File: src/rtl/dtb_pkg.sv
// rtl/dtb_pkg.sv - shared defaults and types for the stream trace buffer readout path
package dtb_pkg;
  localparam int TRB_WIDTH      = 32;
  localparam int TRB_MAX_TRACES = 8;
  localparam int TRB_NT_BITS    = $clog2($clog2(TRB_MAX_TRACES) + 1);

  typedef logic [TRB_NT_BITS-1:0] num_traces_t;

  typedef enum logic {SER_IDLE, SER_SHIFT} ser_state_t;
endpackage

File: src/rtl/stb_word_skid.sv
// rtl/stb_word_skid.sv - one-entry word holding slot with registered ready
// STB_SER_TRIG_EN adds a stored trigger flag alongside the word.
module stb_word_skid
  import dtb_pkg::*;
#(
  parameter int WIDTH = TRB_WIDTH
) (
  input  logic             clk,
  input  logic             rst,
  input  logic             i_valid,
  output logic             o_ready,
  input  logic [WIDTH-1:0] i_data,
  input  logic             i_trig,
  input  logic             i_pop,
  output logic             o_full,
  output logic [WIDTH-1:0] o_data,
  output logic             o_trig
);
  logic             r_full;
  logic             r_ready;
  logic [WIDTH-1:0] r_data;
  logic             w_push;

  // Ready is only high while empty, so push and pop never coincide.
  assign w_push = i_valid && r_ready;

  always_ff @(posedge clk) begin
    if (rst) begin
      r_full  <= 1'b0;
      r_ready <= 1'b1;
      r_data  <= '0;
    end else if (w_push) begin
      r_full  <= 1'b1;
      r_ready <= 1'b0;
      r_data  <= i_data;
    end else if (i_pop) begin
      r_full  <= 1'b0;
      r_ready <= 1'b1;
    end
  end

  assign o_ready = r_ready;
  assign o_full  = r_full;
  assign o_data  = r_data;

`ifdef STB_SER_TRIG_EN
  logic r_trig;

  always_ff @(posedge clk) begin
    if (rst) begin
      r_trig <= 1'b0;
    end else if (w_push) begin
      r_trig <= i_trig;
    end
  end

  assign o_trig = r_trig;
`else
  logic w_unused_trig;
  assign w_unused_trig = i_trig;
  assign o_trig        = 1'b0;
`endif
endmodule

File: src/rtl/trace_stream_serializer.sv
// rtl/trace_stream_serializer.sv - shifts buffered trace words onto 2**NUM_TRACES_I lanes
// STB_SER_TRIG_EN enables the per-word trigger mark on TRIG_O.
module trace_stream_serializer
  import dtb_pkg::*;
#(
  parameter int WIDTH      = TRB_WIDTH,
  parameter int MAX_TRACES = TRB_MAX_TRACES,
  parameter int NT_BITS    = TRB_NT_BITS
) (
  input  logic                  CLK_I,
  input  logic                  RST_I,
  input  logic                  DATA_VALID_I,
  output logic                  DATA_READY_O,
  input  logic [WIDTH-1:0]      DATA_I,
  input  logic                  TRIG_I,
  input  logic [NT_BITS-1:0]    NUM_TRACES_I,
  input  logic                  READ_I,
  output logic [MAX_TRACES-1:0] STREAM_O,
  output logic                  STREAM_VALID_O,
  output logic                  TRIG_O,
  output logic                  UNDERRUN_O
);
  localparam int LOG2_MAX = $clog2(MAX_TRACES);
  localparam int CNT_W    = $clog2(WIDTH) + 1;
  localparam int LANE_W   = LOG2_MAX + 1;

  ser_state_t         r_state;
  ser_state_t         w_state_d;
  logic [WIDTH-1:0]   r_sr;
  logic [CNT_W-1:0]   r_cnt;
  logic [NT_BITS-1:0] r_nt;
  logic [NT_BITS-1:0] w_nt_sat;
  logic               r_underrun;
  logic               w_skid_full;
  logic [WIDTH-1:0]   w_skid_data;
  logic               w_skid_trig;
  logic               w_load;
  logic               w_shift;
  logic               w_last;
  logic               w_valid;
  logic [LANE_W-1:0]  w_lanes;

  stb_word_skid #(.WIDTH(WIDTH)) u_skid (
    .clk     (CLK_I),
    .rst     (RST_I),
    .i_valid (DATA_VALID_I),
    .o_ready (DATA_READY_O),
    .i_data  (DATA_I),
    .i_trig  (TRIG_I),
    .i_pop   (w_load),
    .o_full  (w_skid_full),
    .o_data  (w_skid_data),
    .o_trig  (w_skid_trig)
  );

  assign w_valid  = (r_state == SER_SHIFT);
  assign w_lanes  = LANE_W'(1) << r_nt;
  assign w_last   = (r_cnt == CNT_W'((WIDTH >> r_nt) - 1));
  assign w_nt_sat = (int'(NUM_TRACES_I) > LOG2_MAX) ? NT_BITS'(LOG2_MAX) : NUM_TRACES_I;

  always_comb begin
    w_state_d = r_state;
    w_load    = 1'b0;
    w_shift   = 1'b0;
    case (r_state)
      SER_IDLE: begin
        if (w_skid_full) begin
          w_load    = 1'b1;
          w_state_d = SER_SHIFT;
        end
      end
      SER_SHIFT: begin
        // A word arriving on the last beat lands in the slot first, hence one bubble.
        if (READ_I) begin
          if (!w_last) begin
            w_shift = 1'b1;
          end else if (w_skid_full) begin
            w_load = 1'b1;
          end else begin
            w_state_d = SER_IDLE;
          end
        end
      end
      default: w_state_d = SER_IDLE;
    endcase
  end

  always_ff @(posedge CLK_I) begin
    if (RST_I) begin
      r_state    <= SER_IDLE;
      r_sr       <= '0;
      r_cnt      <= '0;
      r_nt       <= '0;
      r_underrun <= 1'b0;
    end else begin
      r_state <= w_state_d;
      if (w_load) begin
        r_sr  <= w_skid_data;
        r_cnt <= '0;
        r_nt  <= w_nt_sat;
      end else if (w_shift) begin
        r_sr  <= r_sr >> w_lanes;
        r_cnt <= r_cnt + 1'b1;
      end
      if (READ_I && !w_valid) begin
        r_underrun <= 1'b1;
      end
    end
  end

  always_comb begin
    STREAM_O = '0;
    for (int j = 0; j < MAX_TRACES; j++) begin
      if (w_valid && (LANE_W'(j) < w_lanes)) begin
        STREAM_O[j] = r_sr[j];
      end
    end
  end

  assign STREAM_VALID_O = w_valid;
  assign UNDERRUN_O     = r_underrun;

`ifdef STB_SER_TRIG_EN
  logic r_trig;

  always_ff @(posedge CLK_I) begin
    if (RST_I) begin
      r_trig <= 1'b0;
    end else if (w_load) begin
      r_trig <= w_skid_trig;
    end
  end

  assign TRIG_O = r_trig && (r_cnt == '0) && w_valid;
`else
  logic w_unused_skid_trig;
  assign w_unused_skid_trig = w_skid_trig;
  assign TRIG_O             = 1'b0;
`endif
endmodule
File: config.mk
export PLATFORM = ihp-sg13g2
export DESIGN_NAME = trace_stream_serializer
export DESIGN_NICKNAME = d
export VERILOG_FILES = /design/src/rtl/dtb_pkg.sv /design/src/rtl/stb_word_skid.sv /design/src/rtl/trace_stream_serializer.sv
export SDC_FILE = /design/constraint.sdc
export NUM_CORES = 1
export LEC_CHECK = 0
export BUFFER_PORTS_ARGS = -buffer_cell sg13g2_buf_4
export CAP_MARGIN = 20
export CORE_ASPECT_RATIO = 1.1
export CORE_UTILIZATION = 60
export CTS_CLUSTER_DIAMETER = 150
export CTS_CLUSTER_SIZE = 4
export DETAILED_ROUTE_END_ITERATION = 10
export PLACE_DENSITY = 0.83
export SETUP_SLACK_MARGIN = 0.05
export SLEW_MARGIN = 20
export SYNTH_ARGS = -nofsm -noshare
export SYNTH_HDL_FRONTEND = slang
export SYNTH_HIERARCHICAL = 1
export SYNTH_SLANG_ARGS = --single-unit
File: constraint.sdc
create_clock -name CLK_I -period 1.5 [get_ports CLK_I]
set_clock_uncertainty 0.05 [all_clocks]
set_input_delay 0.075 -clock CLK_I [delete_from_list [all_inputs] [get_ports CLK_I]]
set_output_delay 0.075 -clock CLK_I [all_outputs]
set_load 0.005 [all_outputs]
Yosys cells after proc, flatten, opt, wreduce, memory -nomap -nowiden

Cells that the tools add are included.

Muxes and demuxes: 24
Add/sub/neg operators: 2
Magnitude comparators: 8
Shifts and indexed selects: 3
Reduce and logical (&&, ||, !) cells: 14
Bitwise logic cells: 1
Equal/unequal tests: 1

Operators by type and width:

| cell                                                                | count |
|---|---|
| 32-bit 2-to-1 mux                                                   | 2 |
| 32-bit by 4-bit right shift with 32-bit output                      | 1 |
| 1-bit 2-to-1 mux                                                    | 20 |
| 3-bit by 4-bit < comparator with 1-bit output, first input constant | 4 |
| 1-bit logical AND                                                   | 10 |
| 1-bit by 4-bit < comparator with 1-bit output, first input constant | 2 |
| 2-bit by 4-bit < comparator with 1-bit output, first input constant | 2 |
| 6-bit by 1-bit adder with 6-bit output, second input constant       | 1 |
| 6-bit equality test                                                 | 1 |
| 6-bit by 2-bit right shift with 6-bit output, first input constant  | 1 |
| 6-bit by 2-bit subtractor with 6-bit output, second input constant  | 1 |
| 1-bit case mux with 2 select lines                                  | 2 |
| 2-bit nonzero test                                                  | 2 |
| 1-bit by 2-bit left shift with 4-bit output, first input constant   | 1 |
| 2-bit OR reduction                                                  | 1 |
| 1-bit logical NOT                                                   | 1 |
| 1-bit NOT                                                           | 1 |

Bits in registers: 76
Output and inout bits: 12
Input port bits: 39

Depth between registers and ports, before layout

Gate-level depths: netlist of the first run.

Depth in word-level cells: 8
Depth in mapped cells: 10
Gate-level depth less buffers: 7

Hierarchy

Netlist of the first run, hierarchy kept.

By module, submodules not included:

| module                  | instances | area an instance (sq um) | cells each | seq. area each (sq um) |
|---|---|---|---|---|
| trace_stream_serializer | 1         | 5170.2                   | 282        | 2057.5 |
| stb_word_skid           | 1         | 3167.9                   | 151        | 1665.6 |

Least setup slack after synthesis of the first run

Ideal clock, no wire load.

Path type: register to register
Start point: register r_nt[1]
End point: register r_sr[26]
Required time: 1.323 ns
Setup slack: 0.227 ns
Cell stages (with the launch flop): 11
Period minus slack after synthesis: 1.273 ns
Buffers on the path: 3
Arrival time: 1.096 ns
Cell sequence: dfrbpq_1 buf_8 nand2_1 a221oi_1 nand3_1 a21o_1 buf_4 inv_8 buf_8 nand3b_1 o21ai_1

Cells in the longest elaborated chain, start to end: 7

Ends and longest elaborated chain:

| item                                                    | line                           | RTL |
|---|---|---|
| start: declaration                                      | trace_stream_serializer.sv:31  | `logic [NT_BITS-1:0] r_nt;` |
| start signal: assignment                                | trace_stream_serializer.sv:100 | `r_nt <= w_nt_sat;` |
| 6-bit by 2-bit right shift with 6-bit output (*)        | trace_stream_serializer.sv:58  | `assign w_last = (r_cnt == CNT_W'((WIDTH >> r_nt) - 1));` |
| 6-bit by 2-bit subtractor with 6-bit output (*)         | trace_stream_serializer.sv:58  |  |
| 6-bit equality test (*)                                 | trace_stream_serializer.sv:58  |  |
| 1-bit 2-to-1 mux (*)                                    | trace_stream_serializer.sv:75  | `if (!w_last) begin` |
| 1-bit 2-to-1 mux (*)                                    | trace_stream_serializer.sv:74  | `if (READ_I) begin` |
| 1-bit case mux with 2 select lines (*)                  | trace_stream_serializer.sv:65  | `case (r_state)` |
| net w_load                                              | trace_stream_serializer.sv:37  | `logic w_load;` |
| 32-bit 2-to-1 mux or 2-bit nonzero test (tied branches) | -                              |  |
| end signal: assignment                                  | trace_stream_serializer.sv:98  | `r_sr <= w_skid_data;` |
| end signal: assignment                                  | trace_stream_serializer.sv:102 | `r_sr <= r_sr >> w_lanes;` |
| end: declaration                                        | trace_stream_serializer.sv:29  | `logic [WIDTH-1:0] r_sr;` |

Mark *: on every way through the listed nets, which the timed path passes. The rest lies on a longest branch. The select of a mux whose other input is x is not followed.
A chain may end at the register's enable or synchronous reset.

Final worst setup path of the first run

Start point: register r_nt[0]
End point: register r_sr[27]

Cells in the longest elaborated chain, start to end: 7

Ends and longest elaborated chain:

| item                                                                   | line |
|---|---|
| 6-bit by 2-bit right shift with 6-bit output                           | trace_stream_serializer.sv:58 |
| 6-bit by 2-bit subtractor with 6-bit output                            | trace_stream_serializer.sv:58 |
| 6-bit equality test                                                    | trace_stream_serializer.sv:58 |
| 1-bit 2-to-1 mux                                                       | trace_stream_serializer.sv:75 |
| 1-bit 2-to-1 mux                                                       | trace_stream_serializer.sv:74 |
| 1-bit case mux with 2 select lines or 1-bit 2-to-1 mux (tied branches) | trace_stream_serializer.sv:65 |
| 32-bit 2-to-1 mux or 2-bit nonzero test (tied branches)                | - |

Several ways; a longest one is shown, not always the timed one. The select of a mux whose other input is x is not followed.

==> results of run 1 <==
[area by class of cell]
cell class | instances | area, sq um
Clock buffer | 17 | 391.9
Timing Repair Buffer | 146 | 1833
Inverter | 8 | 58.06
Multi-Input combinational cell | 307 | 3932
Tie cell | 77 | 558.8
Fill cell | 524 | 3003
Clock inverter | 4 | 21.77
Sequential cell | 76 | 3730
[through the flow]
stage,TNS [ps],cell area (sq um),utilization,setup slack (ps),instances
floorplan,0,8862,-,226.8,505
global route,0,10530,0.7780,5.867,635
global placement,0,9420,0.6964,82.58,573
CTS,0,10470,0.7740,64.37,634
detailed placement,-0.2992,9420,0.6964,-0.2992,573
finish,0,10530,0.7780,79.95,635
[registers in the layout (all words and copies together), names as in the netlist]
register        cells
u_skid/o_full       1
u_skid/o_ready      1
STREAM_VALID_O      1
UNDERRUN_O          1
r_nt                2
u_skid/o_data      32
r_cnt               6
r_sr               32
[per-layer routing]
metal   vias to the layer above  wire length, um  global-route usage
Metal5                        -               45                   0
Metal2                     1612             8331              0.2522
Metal1                     1922                -                   -
Metal3                      122             5970              0.1278
Metal4                        4              788           0.0007707
[worst max-delay path: cells and delay by family, from the launching register on]
family	cells	cell delay [ps]
multiplexers	1	140
buffers and inverters	3	280
AO/OA/AOI/OAI	3	380
flip-flops	1	210
AND/OR/NAND/NOR	2	240
[repair_timing]
item	CTS	global route
resized for setup	3	20
setup endpoints to repair	29	36
setup buffers	3	1
hold endpoints to repair	36	0
hold buffers	37	0
pin swaps	2	5
[power by group through the flow]
stage | sequential [uW] | combinational [uW] | clock, uW
final | 2930 | 619 | 1330
after global routing | 2940 | 667 | 1450
after CTS | 2930 | 602 | 1350
after detailed placement | 2950 | 534 | 0
after global placement | 2950 | 519 | 0
after floorplan | 2930 | 457 | 0
[how the worst min path moves through the flow]
stage                          from  endpoint  cells past startpoint
floorplan           NUM_TRACES_I[0]   r_nt[0]                      2
global placement    NUM_TRACES_I[1]   r_nt[1]                      3
detailed placement  NUM_TRACES_I[0]   r_nt[0]                      3
CTS                           RST_I  r_sr[25]                      4
global route                  RST_I  r_sr[25]                      4
finish                        RST_I  r_sr[26]                      4
==> metrics.md, run 1 <==
| Metric | Value |
|---|---|
| Outcome | finished, violations left |
| Failing checks | fanout limit |
| Min cycle time layout | 1420 ps |
| Slew of the pin with the lowest slew margin | 319.7 ps |
| Total power | 4879 uW |
| Final Cycle Share | 0.9467 |
| First-pass GRT wire length | 24.55 mm |
| Gate Count Post-Synth | 431 |
| Crit Path Class | flop to flop |
| TritonRoute pass-1 iters | 4 |
| # rows | 32 |
| GPL Wtd Cong | 0.4926 |
| CTS tree | done |
| CP Launch Type | flop |
| Most frequent cells in the layout | 76 x tiehi, 72 x dfrbpq_1, 70 x nor2b_1 |
| Vias in the first global route | 3764 |
| Root Buffer Master | buf_4 |
| Worst setup path start | r_nt[0] |
| Reg clk slew, reported paths | 30 ps |
| R2R Setup Slk | 80 ps |
| # Taps | 0 |
| F_max | 704.2 MHz |
| IO Pins | 51 |
| Vias per cell | 5.764 |
| Min Hold Slack | 65.10 ps |
| CP endpoint | r_sr[27] |
| Most frequent CP cell | buf_2 |
| FF-to-FF path depth | 9 |
| Psw | 818.1 uW |
| Worst Path Arrival | 1570 ps |
| Die width | 147.3 um |
| CP Capture Type | flop |
| Fin. Hold Viols | 0 |
| Clock power share | 0.273 |
| Final setup viols | 0 |
| H-tree Lvls | 4 |
| Die height | 158.5 um |
| Internal power | 4060 uW |
| Core area | 13530 sq um |
| Synth Cell Area | 8324 sq um |
| Critical path peak fanout | 8 |
| Synth Area per Inst | 19.31 sq um |
| Sequential fraction of design power | 0.600 |
| Worst hold path class | input port to flop |
| CTS buffer count | 17 |
| Reg2Reg Launch Point | r_nt[0] |
| Area Growth Syn to Fin | 26.44% |
| Skew-Pair Late Insertion Delay | 330 ps |
| Worst path slowest cell | a21o_2 |
| HPWL after DPL | 10.88 mm |
| Pins Over Slew Limit | 0 |
| Final net count | 672 |
| Most common cell after layout, fill and taps aside | tiehi |
| Overall fraction of global-route tracks in use | 0.09174 |
| Initial DRC count | 282 |
| Proportion of layout cells with a drive suffix above 1 | 0.1669 |
| Worst path required time | 1650 ps |
| Largest net degree at the start of global routing | 17 |
| Crit-path cells | buf_2 > a21oi_1 > mux2_2 > nand3_1 > a21o_2 > inv_8 > buf_2 > nand3b_1 > o21ai_1 |
| RSZ-0062 raised after global routing | yes |
| Leakage power | 0.2704 uW |
| Initial antenna violation count | 0 |
| Wire per inst | 23.83 um |
| Routed Wire Length | 15.14 mm |
| IO Port Bufs | 48 |
| YS warnings | 4 |
| Vias post-DR | 3660 |
| Max IR drop VDD | 4534 uV |
| Max_slew headroom | 0.8725 |
| ANT nets after route | 0 |
| MaxCap Viol Count | 0 |
| DRC | 0 |
| Clk sinks | 76 |
| CTS max path bufs | 2 |
| Die footprint | 23350 sq um |
| Grt ovf | 0 |
| Logic pwr share | 0.127 |
| Switch share | 0.1677 |
| Antenna Cells | 0 |
| CP peak stage delay | 220 ps |
| Initial core utilization | 0.6153 |
| Worst r2r dst | r_sr[27] |
| Power per cell area | 463.5 nW/um^2 |
| Max-fanout violation count | 1 |
Power figures use the tool's default switching activity.
==> inputs of run 2 (changes only) <==
--- a/config.mk
+++ b/config.mk
@@ -5,14 +5,16 @@
 export SDC_FILE = /design/constraint.sdc
 export NUM_CORES = 1
 export LEC_CHECK = 0
+export ABC_AREA = 1
 export BUFFER_PORTS_ARGS = -buffer_cell sg13g2_buf_4
 export CAP_MARGIN = 20
 export CORE_ASPECT_RATIO = 1.1
-export CORE_UTILIZATION = 60
+export CORE_UTILIZATION = 54
 export CTS_CLUSTER_DIAMETER = 150
 export CTS_CLUSTER_SIZE = 4
 export DETAILED_ROUTE_END_ITERATION = 10
-export PLACE_DENSITY = 0.83
+export GPL_ROUTABILITY_DRIVEN = 0
+export PLACE_DENSITY = 0.78
 export SETUP_SLACK_MARGIN = 0.05
 export SLEW_MARGIN = 20
 export SYNTH_ARGS = -nofsm -noshare
==> constraint.sdc (replaced) <==
create_clock -name CLK_I -period 1.2 [get_ports CLK_I]
set_clock_uncertainty 0.05 [all_clocks]
set_input_delay 0.06 -clock CLK_I [delete_from_list [all_inputs] [get_ports CLK_I]]
set_output_delay 0.06 -clock CLK_I [all_outputs]
set_load 0.005 [all_outputs]
==> metrics.md, run 2 <==
| Metric | Value |
|---|---|
| Outcome | finished, violations left |
| Worst path slowest cell | dfrbpq_2 |
| Max_slew headroom | 0.8905 (+0.01801) |
| Die height | 169.7 um (+7.0%) |
| Design area | 12360 sq um (+17%) |
| # Taps | 0 (unchanged) |
| RSZ-0062 raised after global routing | yes |
| HPWL after DPL | 14.34 mm (+32%) |
| # rows | 35 (+9.4%) |
| DRC | 0 (unchanged) |
| Min cycle time layout | 1353 ps (-67.36 ps) |
| Post-route insts no fill | 923 (+45%) |
| CP Capture Type | flop |
| Overall fraction of global-route tracks in use | 0.1019 (+0.01016) |
| Total power | 6638 uW (+36%) |
| FF-to-FF path depth | 11 (+2) |
| CTS tree | done |
| Critical path peak fanout | 8 (unchanged) |
| CTS max path bufs | 2 (unchanged) |
| Reg clk slew, reported paths | 30 ps (about the same) |
| Post-place setup slack | -126.8 ps (-126.5 ps) |
| Largest net degree at the start of global routing | 17 (unchanged) |
| Die footprint | 26720 sq um (+14%) |
| MaxCap Viol Count | 0 (unchanged) |
| Power per cell area | 537.2 nW/um^2 (+16%) |
| Max-fanout violation count | 1 (unchanged) |
| Slew of the pin with the lowest slew margin | 274.5 ps (-45.16 ps) |
| Root Buffer Master | buf_4 |
| Worst hold path class | input port to flop |
| First-pass GRT wire length | 31.39 mm (+28%) |
| Worst Hold End | r_sr[31] |
| Worst hold path depth | 3 (-1) |
| CP Launch Type | flop |
| Gate Count Post-Synth | 658 (+53%) |
| Core area | 16130 sq um (+19%) |
| Antenna Cells | 0 (unchanged) |
| Proportion of layout cells with a drive suffix above 1 | 0.2795 (+0.1126) |
| Initial core utilization | 0.5521 (-0.06326) |
| Final setup margin | -152.7 ps (-232.6 ps) |
| Most common cell after layout, fill and taps aside | inv_1 |
| Min Hold Slack | 225.2 ps (+160.1 ps) |
| Vias in the first global route | 5011 (+33%) |
| CP peak stage delay | 200 ps (-20 ps) |
| Routed length on Metal2 | 11.26 mm (+35%) |
| WL Metal4 | 1.108 mm (+41%) |
| F_max | 739.3 MHz (+5.0%) |
| IO Pins | 51 (unchanged) |
| Crit-path cells | buf_2 > nor2_2 > xnor2_1 > nand3_1 > nand2_1 > nand2_2 > nand2_2 > inv_4 > buf_8 > nand2_1 > a21oi_2 |
| IO Port Bufs | 48 (unchanged) |
| DP Cell Count | 844 (+47%) |
| Failing checks | fanout limit, setup timing |
| Final net count | 960 (+43%) |
| Worst r2r dst | r_sr[21] |
| Area Growth Syn to Fin | 38.75% |
| Worst Path Arrival | 1520 ps (-50 ps) |
| Leakage power | 0.3445 uW (+27%) |
| Metal3 routed WL | 7.405 mm (+24%) |
| Max Used Layer | Metal5 |
| ANT nets after route | 0 (unchanged) |
| Wire per inst | 21.44 um (-10%) |
| Reg2Reg Launch Point | r_nt[1] |
| Grt ovf | 0 (unchanged) |
| Clk sinks | 76 (unchanged) |
| Final Cycle Share | 1.127 (+0.1805) |
| Most frequent cells in the layout | 96 x inv_1, 83 x nand2_1, 77 x nand2_2 |
| YS warnings | 4 (unchanged) |
| Die width | 157.4 um (+6.9%) |
| Synth Cell Area | 8905 sq um (+7.0%) |
| Initial DRC count | 364 (+29%) |
| H-tree Lvls | 4 (unchanged) |
| Hold path start | RST_I |
| R2R Setup Slk | -150 ps (-230 ps) |
| Multi-input gate area | 4315 sq um (+9.7%) |
| Vias per cell | 5.520 (-4.2%) |
| Synth Area per Inst | 13.53 sq um (-30%) |
| Skew-Pair Late Insertion Delay | 340 ps (about the same) |
| Crit Path Class | flop to flop |
| DP Area | 10660 sq um (+13%) |
| Vias post-DR | 5095 (+39%) |
| Area occupied by registers | 3729 sq um (about the same) |
| TritonRoute pass-1 iters | 4 (unchanged) |
| Number of fill cells in the layout | 676 (+29%) |
| Final setup viols | 46 (+46) |
| Initial antenna violation count | 0 (unchanged) |
| Fin. Hold Viols | 0 (unchanged) |
| Worst path required time | 1360 ps (-290 ps) |
| CTS buffer count | 17 (unchanged) |
| Pins Over Slew Limit | 0 (unchanged) |
| Routed Wire Length | 19.79 mm (+31%) |
| Max IR drop VDD | 9075 uV (+100%) |
-- run 2: cell count changes in the layout (fill, tap and decap cells not counted), sizes merged, moves of 20 or more --
cell and change:
nand2 +109, inv +89, buf +65, mux2 -45, nand3 +45, nor2b -29, mux4 -24, o21ai +21
a22oi +20
-- run 2: how the worst max path moves through the flow --
stage / from / to / depth (start not counted)
5_1_grt: r_nt[1] / r_sr[16] / 11
3_3_place_gp: r_nt[1] / r_sr[28] / 11
4_1_cts: r_nt[1] / r_sr[16] / 11
3_5_place_dp: r_nt[1] / r_sr[21] / 11
6_report: r_nt[1] / r_sr[21] / 11
2_1_floorplan: r_nt[1] / r_sr[20] / 12
-- run 2: worst max-delay path: cells and delay by family, from the launching register on --
kind / cells / cell delay [ps]
DFF: 1 / 200
buffers and inverters: 3 / 260
and+or+nand+nor: 6 / 540
xor gates and xnor gates: 1 / 130
AOI/OAI and AO/OA: 1 / 60
-- run 2: area by class of cell --
type,count,share of cell area
Multi-Input combinational cell,440,0.3492
Clock buffer,17,0.03172
Tie cell,77,0.04523
Inverter,97,0.04493
Clock inverter,4,0.001762
Timing Repair Buffer,212,0.2254
Sequential cell,76,0.3018
-- run 2: power by group --
group,switching (uW),internal (uW),total [uW]
logic,616,600,1220
clock network,681,1010,1700
registers,92.6,3630,3730
total,1390,5250,6640
-- run 2: metrics by stage --
stage	util	setup TNS, ps
global route	0.7660	-8530
global placement	0.6606	-1498
CTS	0.7548	-2200
detailed placement	0.6606	-2848
floorplan	-	-325.6
finish	0.7660	-5137
-- run 2: repair_timing --
item | 4_1_cts | 5_1_grt
pin swaps | 19 | 10
endpoints found under the hold margin | 39 | 0
gates resized for setup | 66 | 18
setup buffers | 15 | 6
hold buffers | 38 | 0
setup endpoints to repair | 49 | 51
-- run 2: routing by layer --
layer / GRT usage / vias to the layer above
Metal1: - / 2631
Metal2: 0.2803 / 2231
Metal4: 0.003684 / 2
Metal5: 0 / -
Metal3: 0.1386 / 231
